===== config.mk =====
export PLATFORM = asap7
export DESIGN_NAME = wb_retire_unit
export DESIGN_NICKNAME = d
export VERILOG_FILES = /design/src/rtl/pipeline_pkg.sv /design/src/rtl/wb_load_ext.sv /design/src/rtl/wb_retire_unit.sv
export SDC_FILE = /design/constraint.sdc
export NUM_CORES = 1
export LEC_CHECK = 0
export ABC_AREA = 1
export BUFFER_PORTS_ARGS = -buffer_cell BUFx2_ASAP7_75t_R
export CAP_MARGIN = 20
export CORE_MARGIN = 1.2
export CORE_UTILIZATION = 50
export CORNER = BC
export DETAILED_ROUTE_END_ITERATION = 7
export HOLD_SLACK_MARGIN = 2.0
export PLACE_DENSITY = 0.83
export RECOVER_POWER = 50
export SLEW_MARGIN = 20
export SYNTH_ARGS = -nofsm -noshare
export SYNTH_HDL_FRONTEND = slang
export SYNTH_HIERARCHICAL = 1
export SYNTH_MINIMUM_KEEP_SIZE = 0
export SYNTH_SLANG_ARGS = --single-unit

===== constraint.sdc =====
# times in ps, capacitances in fF
create_clock -name CLK -period 620 [get_ports CLK]
set_clock_uncertainty 20 [all_clocks]
set_input_delay 62 -clock CLK [delete_from_list [all_inputs] [get_ports CLK]]
set_output_delay 62 -clock CLK [all_outputs]
set_load 1 [all_outputs]

===== src/rtl/pipeline_pkg.sv =====
// pipeline_pkg
//   Encodings shared by the pipeline stages: writeback data select (RWSrc),
//   load format (OPSrc), PC source (PCSrc) and the halt drain FSM states.
//   FSM states are plain localparam vectors so older pipeline files that
//   compare against raw codes keep working.
package pipeline_pkg;

  // Writeback data select
  localparam logic [1:0] RW_ALU  = 2'b00;
  localparam logic [1:0] RW_LOAD = 2'b01;
  localparam logic [1:0] RW_PC4  = 2'b10;
  localparam logic [1:0] RW_COND = 2'b11;

  // Load format
  localparam logic [1:0] OP_WORD  = 2'b00;
  localparam logic [1:0] OP_HALF  = 2'b01;
  localparam logic [1:0] OP_BYTE  = 2'b10;
  localparam logic [1:0] OP_BYTEU = 2'b11;

  // PC source of the retiring entry
  localparam logic [1:0] PC_NONE   = 2'b00;
  localparam logic [1:0] PC_BRANCH = 2'b01;
  localparam logic [1:0] PC_JUMP   = 2'b10;
  localparam logic [1:0] PC_RSVD   = 2'b11;

  // Halt drain FSM
  localparam logic [1:0] ST_RUN    = 2'b00;
  localparam logic [1:0] ST_DRAIN  = 2'b01;
  localparam logic [1:0] ST_HALTED = 2'b10;

endpackage


===== src/rtl/wb_load_ext.sv =====
// wb_load_ext
//   Purely combinational load aligner/extender.
//   Ports:
//     op_src  in  2   load format (word / half signed / byte signed / byte unsigned)
//     addr_lo in  2   low address bits selecting the byte or half lane
//     word    in  32  raw word read from data memory
//     data    out 32  aligned and extended load result
//   Half loads use addr_lo[1] only; word loads ignore addr_lo entirely.
module wb_load_ext
  import pipeline_pkg::*;
(
  input  logic [1:0]  op_src,
  input  logic [1:0]  addr_lo,
  input  logic [31:0] word,
  output logic [31:0] data
);

  logic [15:0] half_v;
  logic [7:0]  byte_v;

  // NOTE: every variable gets a default at the top of always_comb so no
  // path through the block can leave it unassigned and infer a latch.
  always_comb begin
    half_v = addr_lo[1] ? word[31:16] : word[15:0];
    byte_v = word[7:0];
    case (addr_lo)
      2'd1:    byte_v = word[15:8];
      2'd2:    byte_v = word[23:16];
      2'd3:    byte_v = word[31:24];
      default: byte_v = word[7:0];
    endcase

    data = word;
    case (op_src)
      OP_WORD:  data = word;
      OP_HALF:  data = {{16{half_v[15]}}, half_v};
      OP_BYTE:  data = {{24{byte_v[7]}}, byte_v};
      OP_BYTEU: data = {24'd0, byte_v};
      default:  data = word;
    endcase
  end

endmodule


===== src/rtl/wb_retire_unit.sv =====
// wb_retire_unit
//   Writeback / retire stage fed by the MEM/WB pipeline register.
//   - Selects and extends RF write data, drives the RF write port.
//   - Drives the fetch redirect for taken branches and jumps.
//   - Counts retired instructions (NUM_INST, wraps).
//   - Holds a one-entry registered copy of the last RF write for ID forwarding.
//   - Runs the halt drain FSM: RUN -> DRAIN (DRAIN_CYCLES cycles) -> HALTED.
//   Ports:
//     CLK, RSTn          clock, synchronous active-low reset
//     STALL              entry in WB is not retired while high
//     RWSrc, OPSrc       write-data select, load format
//     PCSrc_MEMWB        redirect kind of the entry
//     RF_WE, NUM_CHECK   entry writes RF / counts as retired instruction
//     ALUOUT_MEMWB       ALU result, branch/jump target, load address
//     ADD_PC_MEMWB       PC+4 of the entry
//     D_MEM_DI_OUT       raw loaded word
//     WA_MEMWB           destination register
//     HALT               entry is a halt instruction
//     Branch_Cond_MEMWB  branch taken / compare result
//     RF_WE_OUT/RF_WA/RF_WD     RF write port (combinational)
//     PC_REDIR/PC_TARGET        fetch redirect (combinational)
//     FWD_VALID/FWD_WA/FWD_WD   registered last write
//     NUM_INST                  retired count
//     HALT_REQ / HALT_OUT       registered halt status
module wb_retire_unit
  import pipeline_pkg::*;
#(
  parameter int DRAIN_CYCLES = 2,
  parameter int CNT_W        = 32
) (
  input  logic             CLK,
  input  logic             RSTn,
  input  logic             STALL,
  input  logic [1:0]       RWSrc,
  input  logic [1:0]       OPSrc,
  input  logic [1:0]       PCSrc_MEMWB,
  input  logic             RF_WE,
  input  logic             NUM_CHECK,
  input  logic [31:0]      ALUOUT_MEMWB,
  input  logic [31:0]      ADD_PC_MEMWB,
  input  logic [31:0]      D_MEM_DI_OUT,
  input  logic [4:0]       WA_MEMWB,
  input  logic             HALT,
  input  logic             Branch_Cond_MEMWB,
  output logic             RF_WE_OUT,
  output logic [4:0]       RF_WA,
  output logic [31:0]      RF_WD,
  output logic             PC_REDIR,
  output logic [31:0]      PC_TARGET,
  output logic             FWD_VALID,
  output logic [4:0]       FWD_WA,
  output logic [31:0]      FWD_WD,
  output logic [CNT_W-1:0] NUM_INST,
  output logic             HALT_REQ,
  output logic             HALT_OUT
);

  localparam int DC_W = (DRAIN_CYCLES > 1) ? $clog2(DRAIN_CYCLES) : 1;
  localparam logic [DC_W-1:0] DRAIN_LOAD = DC_W'(DRAIN_CYCLES - 1);

  logic [1:0]       state_q,     state_d;
  logic [DC_W-1:0]  drain_cnt_q, drain_cnt_d;
  logic             fwd_valid_q, fwd_valid_d;
  logic [4:0]       fwd_wa_q,    fwd_wa_d;
  logic [31:0]      fwd_wd_q,    fwd_wd_d;
  logic [CNT_W-1:0] num_inst_q,  num_inst_d;
  logic             halt_req_q,  halt_req_d;
  logic             halt_out_q,  halt_out_d;

  logic        retire;
  logic        wr_en;
  logic        redir_sel;
  logic [31:0] load_data;
  logic [31:0] wb_data;

  // Only an unstalled entry in RUN retires; everything visible downstream
  // is gated by this.
  assign retire = ~STALL & (state_q == ST_RUN);

  wb_load_ext u_load_ext (
    .op_src  (OPSrc),
    .addr_lo (ALUOUT_MEMWB[1:0]),
    .word    (D_MEM_DI_OUT),
    .data    (load_data)
  );

  always_comb begin
    wb_data = ALUOUT_MEMWB;
    case (RWSrc)
      RW_ALU:  wb_data = ALUOUT_MEMWB;
      RW_LOAD: wb_data = load_data;
      RW_PC4:  wb_data = ADD_PC_MEMWB;
      RW_COND: wb_data = {31'd0, Branch_Cond_MEMWB};
      default: wb_data = ALUOUT_MEMWB;
    endcase
  end

  always_comb begin
    redir_sel = 1'b0;
    case (PCSrc_MEMWB)
      PC_NONE:   redir_sel = 1'b0;
      PC_BRANCH: redir_sel = Branch_Cond_MEMWB;
      PC_JUMP:   redir_sel = 1'b1;
      PC_RSVD:   redir_sel = 1'b0;
      default:   redir_sel = 1'b0;
    endcase
  end

  // A halt entry retires (and may count) but never writes x0..x31 or redirects.
  assign wr_en     = retire & ~HALT & RF_WE & (WA_MEMWB != 5'd0);
  assign RF_WE_OUT = wr_en;
  assign RF_WA     = retire ? WA_MEMWB : 5'd0;
  assign RF_WD     = retire ? wb_data : 32'd0;
  assign PC_REDIR  = retire & ~HALT & redir_sel;
  assign PC_TARGET = retire ? ALUOUT_MEMWB : 32'd0;

  always_comb begin
    // Forwarding copy: address/data hold when no write, valid drops.
    fwd_valid_d = wr_en;
    fwd_wa_d    = wr_en ? WA_MEMWB : fwd_wa_q;
    fwd_wd_d    = wr_en ? wb_data  : fwd_wd_q;

    num_inst_d  = (retire & NUM_CHECK) ? num_inst_q + CNT_W'(1) : num_inst_q;

    // Drain counter runs independently of STALL once in DRAIN.
    state_d     = state_q;
    drain_cnt_d = drain_cnt_q;
    case (state_q)
      ST_RUN: begin
        if (retire & HALT) begin
          state_d     = ST_DRAIN;
          drain_cnt_d = DRAIN_LOAD;
        end
      end
      ST_DRAIN: begin
        if (drain_cnt_q == '0) state_d = ST_HALTED;
        else                   drain_cnt_d = drain_cnt_q - 1'b1;
      end
      ST_HALTED: state_d = ST_HALTED;
      default:   state_d = ST_RUN;
    endcase

    // Status flags are registered copies of the state being entered.
    halt_req_d = (state_d != ST_RUN);
    halt_out_d = (state_d == ST_HALTED);
  end

  // NOTE: sequential state uses non-blocking assignments so every flop
  // samples the pre-edge values regardless of statement order.
  // NOTE: reset is synchronous (only sampled on the clock edge), matching
  // the rest of the pipeline.
  always_ff @(posedge CLK) begin
    if (!RSTn) begin
      state_q     <= ST_RUN;
      drain_cnt_q <= '0;
      fwd_valid_q <= 1'b0;
      fwd_wa_q    <= 5'd0;
      fwd_wd_q    <= 32'd0;
      num_inst_q  <= '0;
      halt_req_q  <= 1'b0;
      halt_out_q  <= 1'b0;
    end else begin
      state_q     <= state_d;
      drain_cnt_q <= drain_cnt_d;
      fwd_valid_q <= fwd_valid_d;
      fwd_wa_q    <= fwd_wa_d;
      fwd_wd_q    <= fwd_wd_d;
      num_inst_q  <= num_inst_d;
      halt_req_q  <= halt_req_d;
      halt_out_q  <= halt_out_d;
    end
  end

  assign FWD_VALID = fwd_valid_q;
  assign FWD_WA    = fwd_wa_q;
  assign FWD_WD    = fwd_wd_q;
  assign NUM_INST  = num_inst_q;
  assign HALT_REQ  = halt_req_q;
  assign HALT_OUT  = halt_out_q;

endmodule


==> flow_summary.yaml, run 1 <==
synth:
  synth_compound_area_share_pct: 22.9
  syn_area_per_cell_um2: 0.114
  synth_seq_cells: 74
  synth_comb_area_leader: "simple AND/OR/NAND/NOR gates"
  synth_cells: 791
  synthesis.nets: 905
  yosysUniqueCellTypes: 27
  synth_area_um2: 89.9
  synth-simple-area-share_pct: 43.2
  yosys_warnings: 33
  yosysSeqAreaShare_pct: 24.0
  synth-adder-area-share_pct: 0
  synth_xor_area_share_pct: 0
cts:
  insertion_delay_ps: 49
  clk_pin_slew_worst_paths_ps: 19
  cts.sinks: 74
  postCtsSetupRepairBufs: 0
  cts_buffer_depth: 2
  cts_buffers: 9
  cts-root-buf: "BUFx4"
  cts.repair.resized: 0
  cts_tree: "done"
  htreeDepth: 3
  cts_hold_buf: 0
cells_and_area:
  antenna_cells: 0
  drive_above_1_share_pct: 39.4
  area_growth_pct: 22.6
  instances_no_fill: 1120
  fin_nets: 1131
  final_core_util_pct: 62.5
global_route:
  grt_pass1_vias: 7079
  grt_overflow_total: 0
  grt_util_all_layers_pct: 11.5
  grt_max_degree: 74
  grt_pass1_wl_um: 3600
setup_path:
  path_max_fanout: 73
  worstPathRequired_ps: 538
  worstSetupPathType: "flip-flop to primary output"
  arrival_ps: 384
  crit_path_start_kind: "flip-flop"
  critPathCaptureType: "primary output"
detailed_routing:
  via_per_inst: 6.62
  drtPass1Iterations: 4
  drc: 0
  drt_wl_total_um: 2380
  routedWlPerCell_um: 2.12
  ant_nets: 0
  drt_iter0_drc: 74
  vias: 7416
die:
  rows: 49
  die_h_um: 15.8
  io_pins: 257
  fp.dieW_um: 15.8
  dieArea_um2: 250
  core_um2: 176
  initial_core_util_pct: 50.9
timing:
  rsz0062_at_grt: "no"
  setup-violations-final: 0
  clock.fmax_mhz: 2150
  finalHoldViolations: 0
  final_max_slew_viol_count: 74
  period_share_pct: 75.1
  relSlewSlack_pct: -17.3
  timing_worst_slew_pin_value_ps: 375
  setup_tns_ps: 0
  period_minus_slack_ps: 466
hold_path:
  hold_path_class: "input port to flip-flop"
power_and_ir_drop:
  total_power_uw: 511
  ir_drop_v: 0.00165
  total_leakage_power_uw: 0.0678
  power.density_mw_per_mm2: 4630
place:
  place_inst: 1102
  hpwl_um: 1970
  numPortBuffers: 256
  gp_congestion: 0.587
status:
  status: "finished, violations left"
  failed_checks: "max-capacitance violations, max-slew violations"
job:
  drv_cap: 1
## stage by stage
step	area, um^2	setup WS, ps	hold WS, ps
floorplan	89.9	314	15.1
global route	110	137	8.54
finish	110	154	10.9
global placement	107	206	15.8
CTS	110	205	9.29
detailed placement	108	205	16.2
## power by group
group	switching (uW)	internal, uW
Clock	71.7	95.3
Combinational	81.3	70.5
Sequential	4.66	187
Total	158	353
## placed cells by master (no fill, tap or decap), drive strengths merged, types with 2 or more instances in the layout
master | netlist | layout
AND2 | 97 | 97
AND3 | 9 | 9
AO21 | 16 | 16
AOI21 | 50 | 50
AOI22 | 36 | 36
BUF | 49 | 277
DFFHQN | 74 | 74
INV | 97 | 100
NAND2 | 161 | 161
NAND3 | 38 | 38
NOR2 | 84 | 84
NOR3 | 8 | 8
OA21 | 9 | 9
OA211 | 4 | 4
OAI21 | 54 | 54
OR2 | 2 | 2
## layout make-up
| cell class | count | area [um^2] |
|---|---|---|
| Clock buffer | 13 | 2.14 |
| Clock inverter | 3 | 0.262 |
| Fill cell | 971 | 66.2 |
| Inverter | 97 | 4.32 |
| Multi-Input combinational cell | 571 | 59.3 |
| Sequential cell | 74 | 21.6 |
| Tap cell | 98 | 2.86 |
| Timing Repair Buffer | 264 | 19.8 |
## registers in the layout (all words and copies together) (netlist names)
signal and cells:
FWD_WD 32, drain_cnt_q 1, FWD_WA 5, NUM_INST 32
FWD_VALID 1, state_q 2, HALT_REQ 1
## logic make-up after synthesis
logic type / Yosys count
AOI/OAI and AO/OA: 172
and+or+nand+nor: 399
buffers and inverters: 146
DFF: 74
## Yosys cell counts
master	n	area (um^2)
AND2x2	97	8.49
AND3x1	9	0.787
AO21x1	16	1.40
AO22x1	1	0.131
AO32x1	1	0.117
AOI211x1	1	0.175
AOI21x1	50	5.83
AOI22x1	36	5.25
BUFx2	27	1.97
BUFx3	9	0.787
BUFx4	1	0.102
BUFx4f	1	0.117
BUFx6f	11	1.60
DFFHQNx1	74	21.6
INVx1	94	4.11
INVx2	2	0.117
INVx4	1	0.0875
NAND2x1	155	13.6
NAND2x2	6	0.875
NAND3x1	38	6.09
NOR2x1	80	7.00
NOR2x2	4	0.583
NOR3x1	8	1.28
OA211x2	4	0.467
OA21x2	9	0.919
OAI21x1	54	6.30
OR2x2	2	0.175
## path summary, 6_finish.rpt
check | start | end | slack (ps) | cells after the start
max | state_q[1] | RF_WE_OUT | 154 | 6
min | WA_MEMWB[1] | FWD_WA[1] | 11 | 3
max reg2reg | state_q[1] | FWD_WA[2] | 162 | 7
min reg2reg | FWD_WA[1] | FWD_WA[1] | 16 | 1
## worst max-delay path: stages, from the launching register on
cell      delay, ps
DFFHQNx1         49
NAND2x2          19
NOR2x1          108
AND2x2           63
NAND2x2          52
INVx2            15
BUFx2            19
## per-layer routing
metal	vias to the layer above	wire length, um	GRT usage, %
M3	553	1060	21.6
M5	0	152	4.37
M4	159	319	5.58
M6	0	0	0
M7	-	0	0
M2	3751	846	24.6
M1	2953	-	-
Power figures use the tool's default switching activity.
==> run 2: changes to the inputs <==
--- a/config.mk
+++ b/config.mk
@@ -5,15 +5,15 @@
 export SDC_FILE = /design/constraint.sdc
 export NUM_CORES = 1
 export LEC_CHECK = 0
-export ABC_AREA = 1
+export ABC_AREA = 0
 export BUFFER_PORTS_ARGS = -buffer_cell BUFx2_ASAP7_75t_R
 export CAP_MARGIN = 20
 export CORE_MARGIN = 1.2
-export CORE_UTILIZATION = 50
+export CORE_UTILIZATION = 45
 export CORNER = BC
 export DETAILED_ROUTE_END_ITERATION = 7
 export HOLD_SLACK_MARGIN = 2.0
-export PLACE_DENSITY = 0.83
+export PLACE_DENSITY = 0.81
 export RECOVER_POWER = 50
 export SLEW_MARGIN = 20
 export SYNTH_ARGS = -nofsm -noshare
==> constraint.sdc (replaced) <==
# times in ps, capacitances in fF
create_clock -name CLK -period 420 [get_ports CLK]
set_clock_uncertainty 20 [all_clocks]
set_input_delay 42 -clock CLK [delete_from_list [all_inputs] [get_ports CLK]]
set_output_delay 42 -clock CLK [all_outputs]
set_load 1 [all_outputs]
==> run 2 against run 1 <==
Effect of this change:
- the flow now finishes without violations
- critical path type unchanged
- synthesized cell count decreased by 14%
- register-to-register slack lost 30 ps
- first-iteration DRC count rose to 4.6 times the previous value
- power increased by 24%
- via count is 5.9% lower
- clock power fell by 8%
- sequential power grew 46%
- design area decreased by 13%
- utilization decreased by 4.3 points
- wire length decreased by 8.9%
- highest routed layer unchanged
==> flow_summary.yaml, run 2 <==
detailed_routing:
  drt_wl_total_um: 2170
  wl_m3_um: 1010
  drt_iter0_drc: 343
  drc: 0
  ant_nets: 0
  vias: 6978
  drtPass1Iterations: 4
  m4WireLength_um: 319
  m2Wirelength_um: 726
  routedWlPerCell_um: 2.19
  via_per_inst: 7.05
hold_path:
  worstHoldStart: "HALT"
  hold_path_class: "input port to flip-flop"
  hold_path_end: "drain_cnt_q"
  min_path_cells: 3
setup_path:
  cp.buffers_inverters: 2
  slowest_delay_ps: 73
  worstSetupPathType: "flip-flop to primary output"
  rrSetupSlack_ps: 132
  r2r_start: "state_q[0]"
  worstPathRequired_ps: 358
  path_max_fanout: 38
  arrival_ps: 254
  critPathCaptureType: "primary output"
  path_common_cell: "AND3x1"
  cpLargestDelayFamily: "simple AND/OR/NAND/NOR gates"
  crit_path_start_kind: "flip-flop"
  timing.rr.end: "NUM_INST[15]"
  worst_path_max_delay_cell: "NAND2x1"
  cp_cell_sequence: "AND3x1, AND3x1, NAND2x1, INVx1, BUFx2"
  rr_worst_depth: 7
synth:
  synth_xor_area_share_pct: 3.68
  synth-adder-area-share_pct: 0
  synth_area_um2: 77.2
  yosysUniqueCellTypes: 28
  synth_comb_area_leader: "compound AO/OA/AOI/OAI gates"
  synth_cells: 677
  yosysSeqAreaShare_pct: 27.9
  synth-simple-area-share_pct: 26.8
  synth-main-ff-cell: "DFFHQNx1"
  synth_largest_area_cell: "DFFHQNx1"
  synth_top_area_share_pct: 27.9
  yosys_warnings: 33
  yosysMostFrequentCell: "AND2x2"
  synth_common_cells: "132 x AND2x2, 88 x INVx1, 85 x AO21x1, 74 x DFFHQNx1, 50 x BUFx2"
  ys_async_sr_fraction_pct: 0
  synth_seq_cells: 74
  synth_compound_area_share_pct: 30.4
  synthesis.nets: 791
  syn_area_per_cell_um2: 0.114
  synthTopCellsByArea: "DFFHQNx1 28%, AND2x2 15%, AO21x1 9.6%, OA211x2 5.9%, AO22x1 5.3%"
timing:
  period_share_pct: 75.1
  rsz0062_at_grt: "no"
  clock.fmax_mhz: 3170
  setup-violations-final: 0
  finalHoldViolations: 0
  setup_tns_ps: 0
  final_max_slew_viol_count: 0
  timing_worst_slew_pin_value_ps: 185
  worst_slack_ps: 104
  relSlewSlack_pct: 42.1
  period_minus_slack_ps: 316
place:
  numPortBuffers: 256
  dp_slack_ps: 113
  hpwl_um: 1740
  gp_congestion: 0.580
die:
  io_pins: 257
  initial_core_util_pct: 46.8
  fp.dieW_um: 15.5
  dieArea_um2: 240
  die_h_um: 15.5
  rows: 47
  core_um2: 165
cts:
  cts_buffers: 9
  cts-root-buf: "BUFx4"
  cts.sinks: 74
  cts_buffer_depth: 2
  cts_tree: "done"
  htreeDepth: 3
  insertion_delay_ps: 46
  postCtsSetupRepairBufs: 0
  clk_pin_slew_worst_paths_ps: 17
global_route:
  grt_overflow_total: 0
  grt_util_all_layers_pct: 10.5
  grt_max_degree: 75
  grt_pass1_vias: 6429
  grt_pass1_wl_um: 3310
job:
  drv_cap: 0
power_and_ir_drop:
  power_frac_seq_pct: 44.3
  ir_drop_v: 0.00204
  total_power_uw: 634
  total_leakage_power_uw: 0.0619
  swShare_pct: 28.1
  p_sw_uw: 178
  combinationalPowerShare_pct: 31.5
  power.density_mw_per_mm2: 6600
  p_int_uw: 456
  p_clk_share_pct: 24.2
cells_and_area:
  area_growth_pct: 24.4
  fillers: 904
  fin_nets: 1009
  final_cell_mix: "262 x BUFx2, 132 x AND2x2, 89 x INVx1"
  drive_above_1_share_pct: 54.5
  antenna_cells: 0
  final_common_cell: "BUFx2"
status:
  status: "finished clean"
run 2: cell types whose count changed after synthesis, sizes merged, moves of 35 or more:
cell,change
NOR2,-77
AO21,+69
OA211,+35
OAI21,-46
AOI22,-36
AND2,+37
AOI21,-50
NAND2,-153
NAND3,-38
run 2: cell type report:
class,count,area [um^2],area share (%)
repair buffers,265,19.4,20.2
inverters,91,4.01,4.17
clock buffers,12,1.27,1.32
multi-input cells,454,47.0,49.0
flip-flops and latches,74,21.6,22.5
well taps,94,2.74,2.85
run 2: logic make-up (layout without fill, tap and decap cells):
logic type	Yosys count	in the layout
DFF	74	74
and+or+nand+nor	229	229
buffers and inverters	149	368
AOI/OAI and AO/OA	208	208
xor gates and xnor gates	17	17
run 2: power groups by stage:
stage	registers [uW]	clock network, uW	logic [uW]
final	281	153	200
after global routing	281	162	209
after CTS	281	155	200
after detailed placement	290	0	199
after global placement	290	0	198
after floorplan	290	0	136
run 2: what timing repair did:
action | CTS | global route
resized for setup | 0 | 0
hold buffers | 5 | 0
hold endpoints to repair | 5 | 0
run 2: tightest hold or removal path: stages:
cell    delay, ps
BUFx2          12
AND3x1         12
OA21x2         16
run 2: how the worst max path moves through the flow:
stage               startpoint           to  slack [ps]  cells past startpoint
6_report            state_q[0]    RF_WE_OUT         104                      5
5_1_grt             state_q[0]    RF_WE_OUT          89                      5
3_3_place_gp   ALUOUT_MEMWB[1]    RF_WD[13]         114                      8
3_5_place_dp   ALUOUT_MEMWB[1]    RF_WD[12]         113                      8
4_1_cts             state_q[0]    RF_WE_OUT          99                      5
2_1_floorplan       state_q[0]  NUM_INST[9]         167                      8
run 2: stage by stage:
stage	hold WS, ps	util [%]	std cells	area (um^2)
4_1_cts	2.84	58.2	990	96.1
2_1_floorplan	26.3	-	677	77.2
3_5_place_dp	29.5	57.2	973	94.5
5_1_grt	2.32	58.2	990	96.1
6_report	4.35	58.2	990	96.1
3_3_place_gp	29.4	57.2	973	94.5
run 2: per-layer routing:
layer  track usage [%]  share of wire [%]
M2                20.9                 34
M3                20.6                 47
M4                6.58                 15
M5                3.26                5.1
M6                   0                  0
M7                   0                  0
==> run 3: changes to the inputs <==
==> constraint.sdc (replaced) <==
# times in ps, capacitances in fF
create_clock -name CLK -period 282 [get_ports CLK]
set_clock_uncertainty 20 [all_clocks]
set_input_delay 28.2 -clock CLK [delete_from_list [all_inputs] [get_ports CLK]]
set_output_delay 28.2 -clock CLK [all_outputs]
set_load 1 [all_outputs]
==> run 3 against run 2 <==
Effect of this change:
- register-to-register slack got worse by 110 ps
- combinational power increased by 54%
- utilization increased by 2.3 points
- first-iteration DRC count decreased by 13%
- critical path type unchanged
- critical endpoint is now PC_TARGET[1]
- largest power group unchanged
==> flow_summary.yaml, run 3 (synthesis results as in run 2) <==
status:
  status: "finished clean"
setup_path:
  path_max_fanout: 44
  arrival_ps: 226
  worstSetupPathType: "flip-flop to primary output"
  crit_path_start_kind: "flip-flop"
  critPathCaptureType: "primary output"
  worstPathRequired_ps: 234
detailed_routing:
  drt_iter0_drc: 299
  routedWlPerCell_um: 2.16
  via_per_inst: 7.01
  drt_wl_total_um: 2210
  vias: 7171
  drtPass1Iterations: 4
  drc: 0
  ant_nets: 0
timing:
  whs_ps: 5.10
  relSlewSlack_pct: 72.5
  clock.fmax_mhz: 3650
  setup-violations-final: 0
  rsz0062_at_grt: "yes"
  timing_worst_slew_pin_value_ps: 88.0
  final_max_slew_viol_count: 0
  setup_tns_ps: 0
  period_minus_slack_ps: 274
  period_share_pct: 97.2
  finalHoldViolations: 0
cells_and_area:
  fin_nets: 1038
  final_cell_mix: "277 x BUFx2, 132 x AND2x2, 88 x INVx1"
  antenna_cells: 0
  final_cell_area_um2: 99.9
  area_growth_pct: 29.4
  final_core_util_pct: 60.5
  final_common_cell: "BUFx2"
  drive_above_1_share_pct: 56.2
global_route:
  grt_most_used_layer: "M3"
  use_m2_pct: 21.6
  grt_overflow_total: 0
  gr-usage-m4_pct: 6.19
  grt_pass1_vias: 6652
  grt_util_all_layers_pct: 10.8
  grt_pass1_wl_um: 3400
  grt_max_degree: 45
  grt_util_m3_pct: 21.9
cts:
  insertion_delay_ps: 47
  cts-root-buf: "BUFx4"
  cts_buffer_depth: 2
  clk_pin_slew_worst_paths_ps: 20
  htreeDepth: 3
  cts_tree: "done"
  cts.sinks: 74
  cts_buffers: 9
  postCtsSetupRepairBufs: 0
power_and_ir_drop:
  total_power_uw: 1100
  ir_drop_v: 0.00434
  total_leakage_power_uw: 0.0655
  power.density_mw_per_mm2: 11000
die:
  fp.dieW_um: 15.5
  rows: 47
  initial_core_util_pct: 46.8
  core_um2: 165
  dieArea_um2: 240
  die_h_um: 15.5
  io_pins: 257
place:
  hpwl_um: 1780
  numPortBuffers: 256
  gp_congestion: 0.580
  place_area_um2: 95.9
job:
  drv_cap: 0
hold_path:
  hold_path_class: "input port to flip-flop"
==> run 3: per-layer routing <==
metal | vias to the layer above | wire length (um)
M7 | - | 0
M6 | 0 | 0
M5 | 0 | 101
M4 | 132 | 314
M3 | 604 | 1040
M2 | 3609 | 744
M1 | 2826 | -
==> run 3: area by class of cell <==
cell class | count | area, um^2
clock buffer | 13 | 2.26
sequential | 74 | 21.6
fill | 932 | 65.2
multi-input combinational | 454 | 47.0
tap | 94 | 2.74
clock inverter | 3 | 0.248
timing repair buffer | 294 | 22.0
inverter | 91 | 4.02
==> run 3: repair_timing <==
| action | CTS | global route |
|---|---|---|
| resized for setup | 0 | 1 |
| hold endpoints to repair | 9 | 0 |
| hold buffers | 20 | 0 |
| setup endpoints to repair | 0 | 35 |
==> run 3: path summary, 6_finish.rpt <==
check / start / endpoint / slack (ps) / depth (start not counted)
max: state_q[0] / PC_TARGET[1] / 8 / 6
min: RSTn / HALT_REQ / 5 / 2
max reg2reg: state_q[1] / NUM_INST[30] / 24 / 6
min reg2reg: NUM_INST[0] / NUM_INST[1] / 29 / 2
==> run 3: through the flow <==
step | instances | worst slack [ps]
after global routing | 1023 | -2.12
after CTS | 1023 | 4.59
final | 1023 | 8.02
after detailed placement | 987 | 19.4
after global placement | 987 | 21.0
after floorplan | 677 | 28.5
==> run 3: power by group <==
part           internal [uW]  switching (uW)
Combinational            172             137
Sequential               412            4.85
Clock                    224             152
==> run 3: critical path, cell delays in order, from the launching register on <==
cell,delay (ps)
DFFHQNx1,46
BUFx3,21
AND3x1,23
BUFx3,21
BUFx10,26
AND2x2,19
BUFx2,13
